===== src/rtl/serial_sub_ctrl.sv =====
// serial_sub_ctrl: sequences one 1-bit full subtractor over WIDTH cycles, LSB first.
// Optional: define SERIAL_SUB_OVERFLOW_EN to add a signed overflow output.
module serial_sub_ctrl #(
  parameter int WIDTH = 8
) (
  input  logic             clk,
  input  logic             rst,
  input  logic             start,
  input  logic [WIDTH-1:0] a,
  input  logic [WIDTH-1:0] b,
  output logic             busy,
  output logic             done,
  output logic [WIDTH-1:0] difference,
  output logic             borrow_out
`ifdef SERIAL_SUB_OVERFLOW_EN
  ,
  output logic             overflow
`endif
);

  localparam int CW = $clog2(WIDTH);
  localparam logic [CW-1:0] LAST = CW'(WIDTH - 1);

  typedef enum logic [1:0] {
    IDLE = 2'd0,
    RUN  = 2'd1,
    DONE = 2'd2
  } state_e;

  state_e           state_q, state_d;
  logic [WIDTH-1:0] a_sr_q, a_sr_d;
  logic [WIDTH-1:0] b_sr_q, b_sr_d;
  logic [WIDTH-2:0] res_q, res_d;
  logic [CW-1:0]    cnt_q, cnt_d;
  logic             bor_q, bor_d;
  logic [WIDTH-1:0] diff_q, diff_d;
  logic             bout_q, bout_d;

  logic             m, s, cell_d, cell_b;
  logic [WIDTH-1:0] full;
  logic             last;

`ifdef SERIAL_SUB_OVERFLOW_EN
  logic a_msb_q, a_msb_d;
  logic b_msb_q, b_msb_d;
  logic ovf_q, ovf_d;
`endif

  assign last = (cnt_q == LAST);

  // The shared subtractor cell plus the result word with the new bit on top
  always_comb begin
    m      = a_sr_q[0];
    s      = b_sr_q[0];
    cell_d = m ^ s ^ bor_q;
    cell_b = (~m & s) | (~(m ^ s) & bor_q);
    full   = {cell_d, res_q};
  end

  // State register
  always_ff @(posedge clk or posedge rst) begin
    if (rst) state_q <= IDLE;
    else     state_q <= state_d;
  end

  // Next-state logic
  always_comb begin
    state_d = state_q;
    case (state_q)
      IDLE:    if (start) state_d = RUN;
      RUN:     if (last)  state_d = DONE;
      DONE:    state_d = IDLE;
      default: state_d = IDLE;
    endcase
  end

  // Handshake outputs decoded from state
  always_comb begin
    busy = (state_q == RUN);
    done = (state_q == DONE);
  end

  // Datapath next-state: capture, shift, borrow chain, completion load
  always_comb begin
    a_sr_d = a_sr_q;
    b_sr_d = b_sr_q;
    res_d  = res_q;
    cnt_d  = cnt_q;
    bor_d  = bor_q;
    diff_d = diff_q;
    bout_d = bout_q;
`ifdef SERIAL_SUB_OVERFLOW_EN
    a_msb_d = a_msb_q;
    b_msb_d = b_msb_q;
    ovf_d   = ovf_q;
`endif
    if (state_q == IDLE && start) begin
      a_sr_d = a;
      b_sr_d = b;
      res_d  = '0;
      cnt_d  = '0;
      bor_d  = 1'b0;
`ifdef SERIAL_SUB_OVERFLOW_EN
      a_msb_d = a[WIDTH-1];
      b_msb_d = b[WIDTH-1];
`endif
    end else if (state_q == RUN) begin
      a_sr_d = a_sr_q >> 1;
      b_sr_d = b_sr_q >> 1;
      res_d  = full[WIDTH-1:1];
      cnt_d  = cnt_q + CW'(1);
      bor_d  = cell_b;
      if (last) begin
        diff_d = full;
        bout_d = cell_b;
`ifdef SERIAL_SUB_OVERFLOW_EN
        ovf_d = (a_msb_q != b_msb_q) && (cell_d != a_msb_q);
`endif
      end
    end
  end

  // Datapath registers
  always_ff @(posedge clk or posedge rst) begin
    if (rst) begin
      a_sr_q <= '0;
      b_sr_q <= '0;
      res_q  <= '0;
      cnt_q  <= '0;
      bor_q  <= 1'b0;
      diff_q <= '0;
      bout_q <= 1'b0;
`ifdef SERIAL_SUB_OVERFLOW_EN
      a_msb_q <= 1'b0;
      b_msb_q <= 1'b0;
      ovf_q   <= 1'b0;
`endif
    end else begin
      a_sr_q <= a_sr_d;
      b_sr_q <= b_sr_d;
      res_q  <= res_d;
      cnt_q  <= cnt_d;
      bor_q  <= bor_d;
      diff_q <= diff_d;
      bout_q <= bout_d;
`ifdef SERIAL_SUB_OVERFLOW_EN
      a_msb_q <= a_msb_d;
      b_msb_q <= b_msb_d;
      ovf_q   <= ovf_d;
`endif
    end
  end

  assign difference = diff_q;
  assign borrow_out = bout_q;
`ifdef SERIAL_SUB_OVERFLOW_EN
  assign overflow = ovf_q;
`endif

endmodule

===== config.mk =====
export PLATFORM = asap7
export DESIGN_NAME = serial_sub_ctrl
export DESIGN_NICKNAME = d
export VERILOG_FILES = /design/src/rtl/serial_sub_ctrl.sv
export SDC_FILE = /design/constraint.sdc
export NUM_CORES = 1
export LEC_CHECK = 0
export BUFFER_PORTS_ARGS = -buffer_cell BUFx2_ASAP7_75t_R
export CORE_UTILIZATION = 58
export CORNER = TC
export CTS_BUF_LIST = BUFx2_ASAP7_75t_R
export DETAILED_ROUTE_END_ITERATION = 7
export PLACE_DENSITY = 0.94
export SYNTH_ARGS = -nofsm -noshare
export SYNTH_HDL_FRONTEND = slang
export SYNTH_SLANG_ARGS = --single-unit

===== constraint.sdc =====
# times in ps, capacitances in fF
create_clock -name clk -period 310 [get_ports clk]
set_clock_uncertainty 10 [all_clocks]
set_input_delay 93 -clock clk [delete_from_list [all_inputs] [get_ports clk]]
set_output_delay 93 -clock clk [all_outputs]
set_load 1 [all_outputs]

==> summary.md, run 1 <==
| Metric | Value |
|---|---|
| Ratio of total power to cell area | 19500 nW/um2 |
| Net Sw Frac | 37.0% |
| TNS Setup | 0 ps |
| Power share of the sequential group | 45.0% |
| First-pass GRT wire length | 644 um |
| Max Clk Rate | 3310 MHz |
| Share of the clock period used by the worst path after layout | 97.5% |
| Start point of the worst hold path | res_q[6] |
| Pin count of the biggest net entering global routing | 39 |
| GRT Residual Overflow | 0 |
| Setup crit end kind | output port |
| RSZ-0062 raised after global routing | no |
| DRT Pass-1 Iters | 4 |
| Maximum capacitance violations | 0 |
| Post-detailed-routing wire length | 392 um |
| Switching power total | 220 uW |
| Number of antenna-violating nets in the routed design | 0 |
| CTS buffer count | 5 |
| Vias in the first global route | 1492 |
| Number of placed I/O pins | 30 |
| Count of input and output buffers | 29 |
| Synthesis-stage register bit count | 38 |
| Launching element of the worst setup path | state_q[1] |
| Number of vias after detailed routing | 1608 |
| Core ar. | 42.3 um2 |
| Horizontal die dimension | 8.57 um |
| HPWL after detailed placement | 289 um |
| Final layout net count | 238 |
| Relative slew slack | 65.6% |
| Final hold violation count | 0 |
| R2R cell count | 4 |
| Combinational power share | 43.5% |
| Fill cell count | 177 |
| Share of the yosys chip area belonging to registers | 57.6% |
| Synth-to-Final Area Change | 21.6% |
| Internal Power | 374 uW |
| Number of remaining DRC errors | 0 |
| Die outline area | 73.4 um2 |
| Leakage power | 17.9 nW |
| Clock-pin slew on the worst setup and hold paths | 36 ps |
| Critical Setup Path Class | reg2out |
| Startpoint of the worst register-to-register path | cnt_q[1] |
| Longest Clk Path Bufs | 2 |
| Shortest clock period the worst path allows after layout | 302 ps |
| Number of DRC markers in iteration 0 | 38 |
| Final setup violation count | 0 |
| Placement Rows | 24 |
| Most frequent cells in the layout | DFFASRHQNx1_ASAP7_75t_R (38), TIEHIx1_ASAP7_75t_R (38), BUFx2_ASAP7_75t_R (32) |
| Hold buffer count at cts | 0 |
| Clock root buffer master | BUFx2_ASAP7_75t_R |
| Slew at the pin closest to its max-slew limit | 110 ps |
| Run status | completed |
| Hold depth | 1 |
| Max-slew violation count | 0 |
| H-tree level count | 2 |
| Netlist cell types | 29 |
| Initial standard-cell utilization of the core | 59.1% |
| Largest cells by area after synthesis | DFFASRHQNx1_ASAP7_75t_R (58%), AO222x2_ASAP7_75t_R (9.1%), INVx1_ASAP7_75t_R (5.4%) |
| Total routing resource utilization after global routing | 6.80% |
| Count of antenna diodes in the layout | 0 |
| Die span in y | 8.57 um |
| Relative contribution of the clock network to total power | 11.5% |
| Area share of the leading cell type in the synthesized netlist | 57.6% |
| Hold Worst Slack | 39.8 ps |
| Share of layout cells above drive strength 1 | 35.6% |
| Insertion delay to the later sink of the worst-skew pair | 54 ps |
| Clock tree from TritonCTS | done |
| Routed wire length per instance | 1.47 um |
| Via density | 6.02 |
| Netlist area before placement | 25.0 um2 |
| Yosys synthesis warning count | 1 |
| Total number of clock tree sinks | 38 |
| CP Data Arrival Time | 199 ps |
| Post-synthesis area per instance | 0.172 um2 |
| Sort of element at the start of the critical path | flop |
| Post-Place Worst Slack | 52.2 ps |
| Placer's final routability congestion estimate | 0.505 |
| Highest net fanout along the worst path | 5 |
| Synthesized netlist cell count | 145 |
| Worst IR Drop VDD | 3.99 mV |
| Fin worst setup slack | 7.89 ps |
| Layout Utilization | 71.8% |
| Reg2Reg Setup Slack | 49 ps |
| Hold/Removal Path Class | reg2reg |
| Required time at the endpoint of the critical path | 207 ps |
| Library cell occupying the most area in the post-synthesis netlist | DFFASRHQNx1_ASAP7_75t_R |
-- power by group through the flow --
stage	Clock (mW)	Combinational (mW)	Sequential, mW
detailed placement	0	0.250	0.275
floorplan	0	0.217	0.268
finish	0.0682	0.259	0.267
CTS	0.0685	0.255	0.268
global route	0.0727	0.271	0.271
global placement	0	0.246	0.273
-- cells in the mapped netlist --
cell type / n
OR3x2_ASAP7_75t_R: 1
NAND2x1_ASAP7_75t_R: 1
AOI21x1_ASAP7_75t_R: 7
BUFx3_ASAP7_75t_R: 2
INVx6_ASAP7_75t_R: 1
NOR3x1_ASAP7_75t_R: 2
TIEHIx1_ASAP7_75t_R: 1
BUFx12f_ASAP7_75t_R: 1
FAx1_ASAP7_75t_R: 1
BUFx2_ASAP7_75t_R: 2
AND2x2_ASAP7_75t_R: 8
INVx1_ASAP7_75t_R: 31
INVx4_ASAP7_75t_R: 1
AO222x2_ASAP7_75t_R: 13
OAI22x1_ASAP7_75t_R: 7
AO32x1_ASAP7_75t_R: 1
OR2x2_ASAP7_75t_R: 2
OR3x1_ASAP7_75t_R: 1
OAI21x1_ASAP7_75t_R: 2
NAND2x2_ASAP7_75t_R: 1
AND3x1_ASAP7_75t_R: 4
AO21x1_ASAP7_75t_R: 6
OR4x2_ASAP7_75t_R: 1
BUFx6f_ASAP7_75t_R: 1
BUFx10_ASAP7_75t_R: 1
NOR2x1_ASAP7_75t_R: 2
INVx5_ASAP7_75t_R: 1
OA21x2_ASAP7_75t_R: 5
DFFASRHQNx1_ASAP7_75t_R: 38
-- timing repair --
action,in CTS,in global routing
cloned,0,0
gates resized for setup,0,2
setup buffers,2,1
setup endpoints to repair,2,2
-- metal layers --
metal	global-route usage (%)	wire, um	up-vias
M1	-	-	597
M2	14.5	138	864
M3	12.5	191	122
M4	2.85	36	25
M5	3.79	25	0
M6	0	0	0
M7	0	0	-
-- flip-flops by register name (all words and copies together) (netlist names) --
signal / count
a_sr_q: 8
b_sr_q: 8
difference: 8
res_q: 7
cnt_q: 3
state_q: 2
bor_q: 1
borrow_out: 1
-- worst paths after layout --
kind / endpoint
max in group asynchronous: difference[3]
min: res_q[5]
min in group asynchronous: difference[5]
max reg2reg: difference[7]
max: done
min reg2reg: res_q[5]
-- critical path, cell delays in order, from the launching register on --
cell and delay [ps]:
DFFASRHQNx1_ASAP7_75t_R 85, INVx1_ASAP7_75t_R 21, AND2x2_ASAP7_75t_R 24, BUFx3_ASAP7_75t_R 17
-- layout make-up --
class / count / area, um2 / area share, %
repair buffers: 36 / 2.76 / 9.06
tie cells: 38 / 1.66 / 5.47
clock buffers: 5 / 0.365 / 1.20
well taps: 48 / 1.40 / 4.60
inverters: 34 / 1.66 / 5.47
clock inverters: 3 / 0.204 / 0.671
flip-flops and latches: 38 / 14.4 / 47.4
multi-input cells: 65 / 7.96 / 26.2
-- kinds of logic (layout without fill, tap and decap cells) --
kind of cell,count (synthesis),in the layout,share of synthesized area (%)
compound gates,41,41,22.0
buf+inv,41,78,10.4
flops,38,38,57.6
simple gates,23,23,9.04
fa+ha+maj,1,1,0.816
other cells,1,38,0.175
-- per-stage QoR --
step / instances / power [mW] / cell area (um2)
final: 267 / 0.594 / 30.4
after global routing: 267 / 0.614 / 30.4
after CTS: 266 / 0.592 / 30.3
after detailed placement: 256 / 0.525 / 29.6
after global placement: 256 / 0.518 / 29.6
after floorplan: 182 / 0.485 / 26.6
Power figures use the tool's default switching activity.
==> run 2, diff against run 1 <==
- ABC_AREA: default -> 1
- CORE_UTILIZATION: 58 -> 60
- PLACE_DENSITY: 0.94 -> 0.95
==> summary.md, run 2 <==
| Metric | Value |
|---|---|
| Startpoint of the worst register-to-register path | cnt_q[0] (was cnt_q[1]) |
| Insertion delay to the later sink of the worst-skew pair | 55 ps (was 54 ps) |
| Required time at the endpoint of the critical path | 207 ps (about the same) |
| Fill cell count | 249 (was 177) |
| Start point of the worst hold path | a[3] (was res_q[6]) |
| Yosys synthesis warning count | 1 (unchanged) |
| Highest net fanout along the worst path | 4 (was 5) |
| Setup crit end kind | output port (unchanged) |
| Leakage power | 21.9 nW (was 17.9 nW) |
| Final setup violation count | 0 (unchanged) |
| Clock tree from TritonCTS | done (unchanged) |
| Vias in the first global route | 1903 (was 1492) |
| Placement Rows | 26 (was 24) |
| Top-count cell post-synth | DFFASRHQNx1_ASAP7_75t_R (unchanged) |
| Post-Place Worst Slack | 53.3 ps (was 52.2 ps) |
| Total number of clock tree sinks | 38 (unchanged) |
| Final layout net count | 296 (was 238) |
| Share of the yosys chip area belonging to registers | 45.6% (was 57.6%) |
| Netlist area before placement | 31.6 um2 (was 25.0 um2) |
| Non-filler cells in the finished layout | 329 (was 267) |
| Reg2Reg Setup Slack | 51 ps (was 49 ps) |
| Shortest clock period the worst path allows after layout | 297 ps (was 302 ps) |
| Ratio of total power to cell area | 18600 nW/um2 (was 19500 nW/um2) |
| Netlist cell types | 24 (was 29) |
| Count of antenna diodes in the layout | 0 (unchanged) |
| Max Clk Rate | 3370 MHz (was 3310 MHz) |
| Worst IR Drop VDD | 4.00 mV (was 3.99 mV) |
| Synth Flop Type | DFFASRHQNx1_ASAP7_75t_R (unchanged) |
| Synthesized netlist cell count | 205 (was 145) |
| Number of vias after detailed routing | 1890 (was 1608) |
| Count of input and output buffers | 29 (unchanged) |
| Post-synthesis area per instance | 0.154 um2 (was 0.172 um2) |
| Initial standard-cell utilization of the core | 62.6% (was 59.1%) |
| Most common library cells after synthesis | DFFASRHQNx1_ASAP7_75t_R (38), INVx1_ASAP7_75t_R (36), NAND2x1_ASAP7_75t_R (33) (was DFFASRHQNx1_ASAP7_75t_R (38), INVx1_ASAP7_75t_R (31), AO222x2_ASAP7_75t_R (13)) |
| Hold Worst Slack | 41.5 ps (was 39.8 ps) |
| Maximum capacitance violations | 0 (unchanged) |
| Share of layout cells above drive strength 1 | 26.0% (was 35.6%) |
| GRT Residual Overflow | 0 (unchanged) |
| Fin worst setup slack | 12.9 ps (was 7.89 ps) |
| Placer's final routability congestion estimate | 0.521 (was 0.505) |
| Most frequent cells in the layout | DFFASRHQNx1_ASAP7_75t_R (38), TIEHIx1_ASAP7_75t_R (38), INVx1_ASAP7_75t_R (36) (was DFFASRHQNx1_ASAP7_75t_R (38), TIEHIx1_ASAP7_75t_R (38), BUFx2_ASAP7_75t_R (32)) |
| Area share of the leading cell type in the synthesized netlist | 45.6% (was 57.6%) |
| Library cell occupying the most area in the post-synthesis netlist | DFFASRHQNx1_ASAP7_75t_R (unchanged) |
| Synthesis-stage register bit count | 38 (unchanged) |
| Slew at the pin closest to its max-slew limit | 134 ps (was 110 ps) |
| Pin count of the biggest net entering global routing | 39 (unchanged) |
| Hold/Removal Path Class | in2reg (was reg2reg) |
| Total routing resource utilization after global routing | 7.60% (was 6.80%) |
| DRT Pass-1 Iters | 2 (was 4) |
| Relative slew slack | 58.3% (was 65.6%) |
| HPWL after detailed placement | 357 um (was 289 um) |
| Total Power | 690 uW (was 594 uW) |
| Core ar. | 50.4 um2 (was 42.3 um2) |
| Die span in y | 9.25 um (was 8.57 um) |
| Die outline area | 85.6 um2 (was 73.4 um2) |
| RSZ-0062 raised after global routing | no (unchanged) |
| Total placed instance area | 36.1 um2 (was 29.6 um2) |
| TNS Setup | 0 ps (unchanged) |
| Hold buffer count at cts | 0 (unchanged) |
| Via density | 5.74 (was 6.02) |
| Sort of element at the start of the critical path | flop (unchanged) |
| Hold depth | 3 (was 1) |
| Worst reg2reg path endpoint | borrow_out (was difference[7]) |
| Critical Setup Path Class | reg2out (unchanged) |
| Number of antenna-violating nets in the routed design | 0 (unchanged) |
| Number of remaining DRC errors | 0 (unchanged) |
| Setup repair bufs after CTS | 4 (was 2) |
| Largest cells by area after synthesis | DFFASRHQNx1_ASAP7_75t_R (46%), NAND2x1_ASAP7_75t_R (9.1%), NOR3x1_ASAP7_75t_R (8.1%) (was DFFASRHQNx1_ASAP7_75t_R (58%), AO222x2_ASAP7_75t_R (9.1%), INVx1_ASAP7_75t_R (5.4%)) |
| Clock-pin slew on the worst setup and hold paths | 36 ps (about the same) |
| Post-detailed-routing wire length | 483 um (was 392 um) |
| Total non-filler cell area in the finished layout | 37.0 um2 (was 30.4 um2) |
| WHS Endpoint | a_sr_q[3] (was res_q[5]) |
| Number of DRC markers in iteration 0 | 54 (was 38) |
| R2R cell count | 4 (unchanged) |
| Final hold violation count | 0 (unchanged) |
| Routed wire length per instance | 1.47 um (about the same) |
| CP Data Arrival Time | 194 ps (was 199 ps) |
| Number of gates resized after cts | 0 (unchanged) |
| Run status | completed (unchanged) |
| Share of synthesized flip-flops with an asynchronous set or reset | 100% (unchanged) |
| Horizontal die dimension | 9.25 um (was 8.57 um) |
| Longest Clk Path Bufs | 2 (unchanged) |
| Share of the clock period used by the worst path after layout | 95.8% (was 97.5%) |
| Synth-to-Final Area Change | 17.2% (was 21.6%) |
| Max-slew violation count | 0 (unchanged) |
| Layout Utilization | 73.4% (was 71.8%) |
| Clock root buffer master | BUFx2_ASAP7_75t_R (unchanged) |
| First-pass GRT wire length | 834 um (was 644 um) |
| CTS buffer count | 5 (unchanged) |
| Number of placed I/O pins | 30 (unchanged) |
| H-tree level count | 2 (unchanged) |
| Number of placed instances, taps included | 317 (was 256) |
run 2: cell count changes in the layout (fill, tap and decap cells not counted), moves of 6 or more:
cell and change:
OAI21x1_ASAP7_75t_R +12, NAND2x1_ASAP7_75t_R +32, AO222x2_ASAP7_75t_R -13, AO22x2_ASAP7_75t_R +8, NAND2x2_ASAP7_75t_R +9, AOI21x1_ASAP7_75t_R +6, OAI22x1_ASAP7_75t_R -6, NOR3x1_ASAP7_75t_R +14
NAND3x1_ASAP7_75t_R +9, AND2x2_ASAP7_75t_R -8
run 2: worst max path at each step:
stage                    start        end  slack, ps  cells after the start
finish              state_q[0]       busy         13                      2
global route        state_q[0]       busy          7                      2
CTS                 state_q[0]       busy         11                      2
detailed placement       start  a_sr_q[6]         53                      5
global placement         start  a_sr_q[6]         58                      5
floorplan           state_q[1]       busy         47                      3
run 2: area by class of cell:
class | instances | area (um2) | share of cell area (%)
well taps | 52 | 1.52 | 4.10
clock buffers | 5 | 0.365 | 0.985
flip-flops and latches | 38 | 14.4 | 38.9
tie cells | 38 | 1.66 | 4.49
clock inverters | 3 | 0.190 | 0.512
repair buffers | 39 | 2.99 | 8.08
inverters | 39 | 1.78 | 4.81
multi-input cells | 115 | 14.1 | 38.1
run 2: critical path, stage by stage (launching register included):
cell                     delay [ps]
DFFASRHQNx1_ASAP7_75t_R          86
NOR2x2_ASAP7_75t_R               27
BUFx2_ASAP7_75t_R                26
run 2: power by group:
group	switching [mW]	leakage (nW)	internal [mW]
logic	0.226	15.4	0.139
clock network	0.0486	0.520	0.0194
registers	0.0411	6.07	0.215
run 2: logic make-up after synthesis:
logic type	count (synthesis)	share of synthesized area, %
xor+xnor	1	0.508
simple gates	75	28.8
other cells	1	0.139
fa+ha+maj	1	0.646
buf+inv	51	9.60
compound gates	38	14.7
flops	38	45.6
run 2: layer usage:
layer	vias up	track usage [%]	routed length [um]	share of wire, %
M5	0	3.21	22	4.6
M1	736	-	-	-
M7	-	0	0	0
M3	104	14.6	245	51
M2	1027	17.0	173	36
M6	0	0	0	0
M4	23	2.74	41	8.5
==> run 3, diff against run 2 <==
- clock period: 310 -> 385 ps (I/O delays scaled with it)
==> summary.md, run 3 (synthesized netlist as in run 2, its figures left out) <==
| Metric | Value |
|---|---|
| Run status | completed (unchanged) |
| Total number of clock tree sinks | 38 (unchanged) |
| Ratio of total power to cell area | 15000 nW/um2 (was 18600 nW/um2) |
| First-pass GRT wire length | 784 um (was 834 um) |
| Launching element of the worst setup path | state_q[1] (was state_q[0]) |
| Relative slew slack | 59.8% (was 58.3%) |
| Maximum capacitance violations | 0 (unchanged) |
| Required time at the endpoint of the critical path | 260 ps (was 207 ps) |
| Cell with the biggest individual delay on the critical path | DFFASRHQNx1_ASAP7_75t_R (unchanged) |
| Critical Setup Path Class | reg2out (unchanged) |
| Placement Rows | 26 (unchanged) |
| Die span in y | 9.25 um (unchanged) |
| Share of the clock period used by the worst path after layout | 85.5% |
| Clock root buffer master | BUFx2_ASAP7_75t_R (unchanged) |
| Pin count of the biggest net entering global routing | 39 (unchanged) |
| Number of DRC markers in iteration 0 | 37 (was 54) |
| Routed wire length per instance | 1.43 um (was 1.47 um) |
| Reg2Reg Setup Slack | 94 ps (was 51 ps) |
| Synth-to-Final Area Change | 16.1% (was 17.2%) |
| Number of gates resized after cts | 0 (unchanged) |
| Cells traversed along the worst timing path | INVx3 > NOR2x2 > BUFx2 (was NOR2x2 > BUFx2) |
| Number of placed I/O pins | 30 (unchanged) |
| Setup crit end kind | output port (unchanged) |
| WHS Endpoint | a_sr_q[7] (was a_sr_q[3]) |
| Sum of routed wire segments on M2 | 172 um (was 173 um) |
| Clock-pin slew on the worst setup and hold paths | 38 ps (was 36 ps) |
| Number of remaining DRC errors | 0 (unchanged) |
| HPWL after detailed placement | 343 um (was 357 um) |
| Final hold violation count | 0 (unchanged) |
| Count of input and output buffers | 29 (unchanged) |
| Die outline area | 85.6 um2 (unchanged) |
| Hold/Removal Path Class | reg2reg (was in2reg) |
| TNS Setup | 0 ps (unchanged) |
| Routed length on M4 | 46 um (was 41 um) |
| Core ar. | 50.4 um2 (unchanged) |
| Insertion delay to the later sink of the worst-skew pair | 54 ps (was 55 ps) |
| Max Clk Rate | 3040 MHz |
| Hold buffer count at cts | 0 (unchanged) |
| Hold depth | 1 (was 3) |
| GRT Residual Overflow | 0 (unchanged) |
| Clock tree from TritonCTS | done (unchanged) |
| RSZ-0062 raised after global routing | no (unchanged) |
| Shortest clock period the worst path allows after layout | 329 ps |
| Slew at the pin closest to its max-slew limit | 129 ps (was 134 ps) |
| Startpoint of the worst register-to-register path | state_q[1] (was cnt_q[0]) |
| Layout Utilization | 72.7% (was 73.4%) |
| Hold Worst Slack | 49.1 ps (was 41.5 ps) |
| R2R cell count | 6 (was 4) |
| Post-detailed-routing wire length | 464 um (was 483 um) |
| Start point of the worst hold path | a_sr_q[7] (was a[3]) |
| Most frequent cells in the layout | DFFASRHQNx1_ASAP7_75t_R (38), TIEHIx1_ASAP7_75t_R (38), INVx1_ASAP7_75t_R (36) (unchanged) |
| CTS buffer count | 5 (unchanged) |
| Worst Path Buf+Inv | 2 (was 1) |
| Worst IR Drop VDD | 3.58 mV (was 4.00 mV) |
| Share of layout cells above drive strength 1 | 24.9% (was 26.0%) |
| Max-slew violation count | 0 (unchanged) |
| Leakage power | 21.4 nW (was 21.9 nW) |
| Vias in the first global route | 1748 (was 1903) |
| Number of placed instances, taps included | 317 (unchanged) |
| Via density | 5.73 (was 5.74) |
| Sort of element at the start of the critical path | flop (unchanged) |
| Worst reg2reg path endpoint | cnt_q[0] (was borrow_out) |
| Number of antenna-violating nets in the routed design | 0 (unchanged) |
| Total Power | 550 uW (was 690 uW) |
| Final setup violation count | 0 (unchanged) |
| Placer's final routability congestion estimate | 0.510 (was 0.521) |
| Routed length on M3 | 218 um (was 245 um) |
| Horizontal die dimension | 9.25 um (unchanged) |
| Final layout net count | 292 (was 296) |
| Largest incremental delay on the critical path | 93 ps (was 86 ps) |
| Setup repair bufs after CTS | 0 (was 4) |
| Number of vias after detailed routing | 1863 (was 1890) |
| H-tree level count | 2 (unchanged) |
| Top Family by Delay on Critical Path | flip-flops (unchanged) |
| Highest net fanout along the worst path | 4 (unchanged) |
| Initial standard-cell utilization of the core | 62.6% (unchanged) |
| DRT Pass-1 Iters | 2 (unchanged) |
| Longest Clk Path Bufs | 2 (unchanged) |
| Non-filler cells in the finished layout | 325 (was 329) |
| CP Data Arrival Time | 204 ps (was 194 ps) |
| Count of antenna diodes in the layout | 0 (unchanged) |
| Total routing resource utilization after global routing | 7.09% (was 7.60%) |
run 3: where the power goes:
part           switching, mW  internal [mW]  leakage [nW]  total [mW]
sequential            0.0346          0.173          6.07       0.208
clock                 0.0404         0.0161         0.546      0.0565
combinational          0.178          0.108          14.7       0.285
run 3: area by class of cell:
type	count	area (um2)
Sequential cell	38	14.4
Multi-Input combinational cell	115	14.1
Fill cell	243	13.7
Timing Repair Buffer	35	2.64
Inverter	39	1.78
Tie cell	38	1.66
Tap cell	52	1.52
Clock buffer	5	0.365
Clock inverter	3	0.204
run 3: layer usage:
layer / up-vias / global-route usage [%] / share of wire, %
M7: - / 0 / 0
M6: 0 / 0 / 0
M5: 0 / 3.30 / 5.8
M4: 23 / 2.74 / 9.9
M3: 104 / 12.7 / 47
M2: 1008 / 16.5 / 37
M1: 728 / - / -
run 3: worst max path at each step:
stage / slack (ps) / cells past startpoint / end
floorplan: 99 / 3 / busy
global placement: 102 / 5 / a_sr_q[7]
detailed placement: 97 / 5 / b_sr_q[7]
CTS: 54 / 3 / busy
global route: 47 / 3 / busy
finish: 56 / 3 / busy
run 3: stage by stage:
step | instance area (um2) | setup slack (ps)
4_1_cts | 36.7 | 54.3
2_1_floorplan | 33.2 | 99.2
5_1_grt | 36.7 | 46.9
3_5_place_dp | 36.1 | 97.4
3_3_place_gp | 36.1 | 102
6_report | 36.7 | 55.8
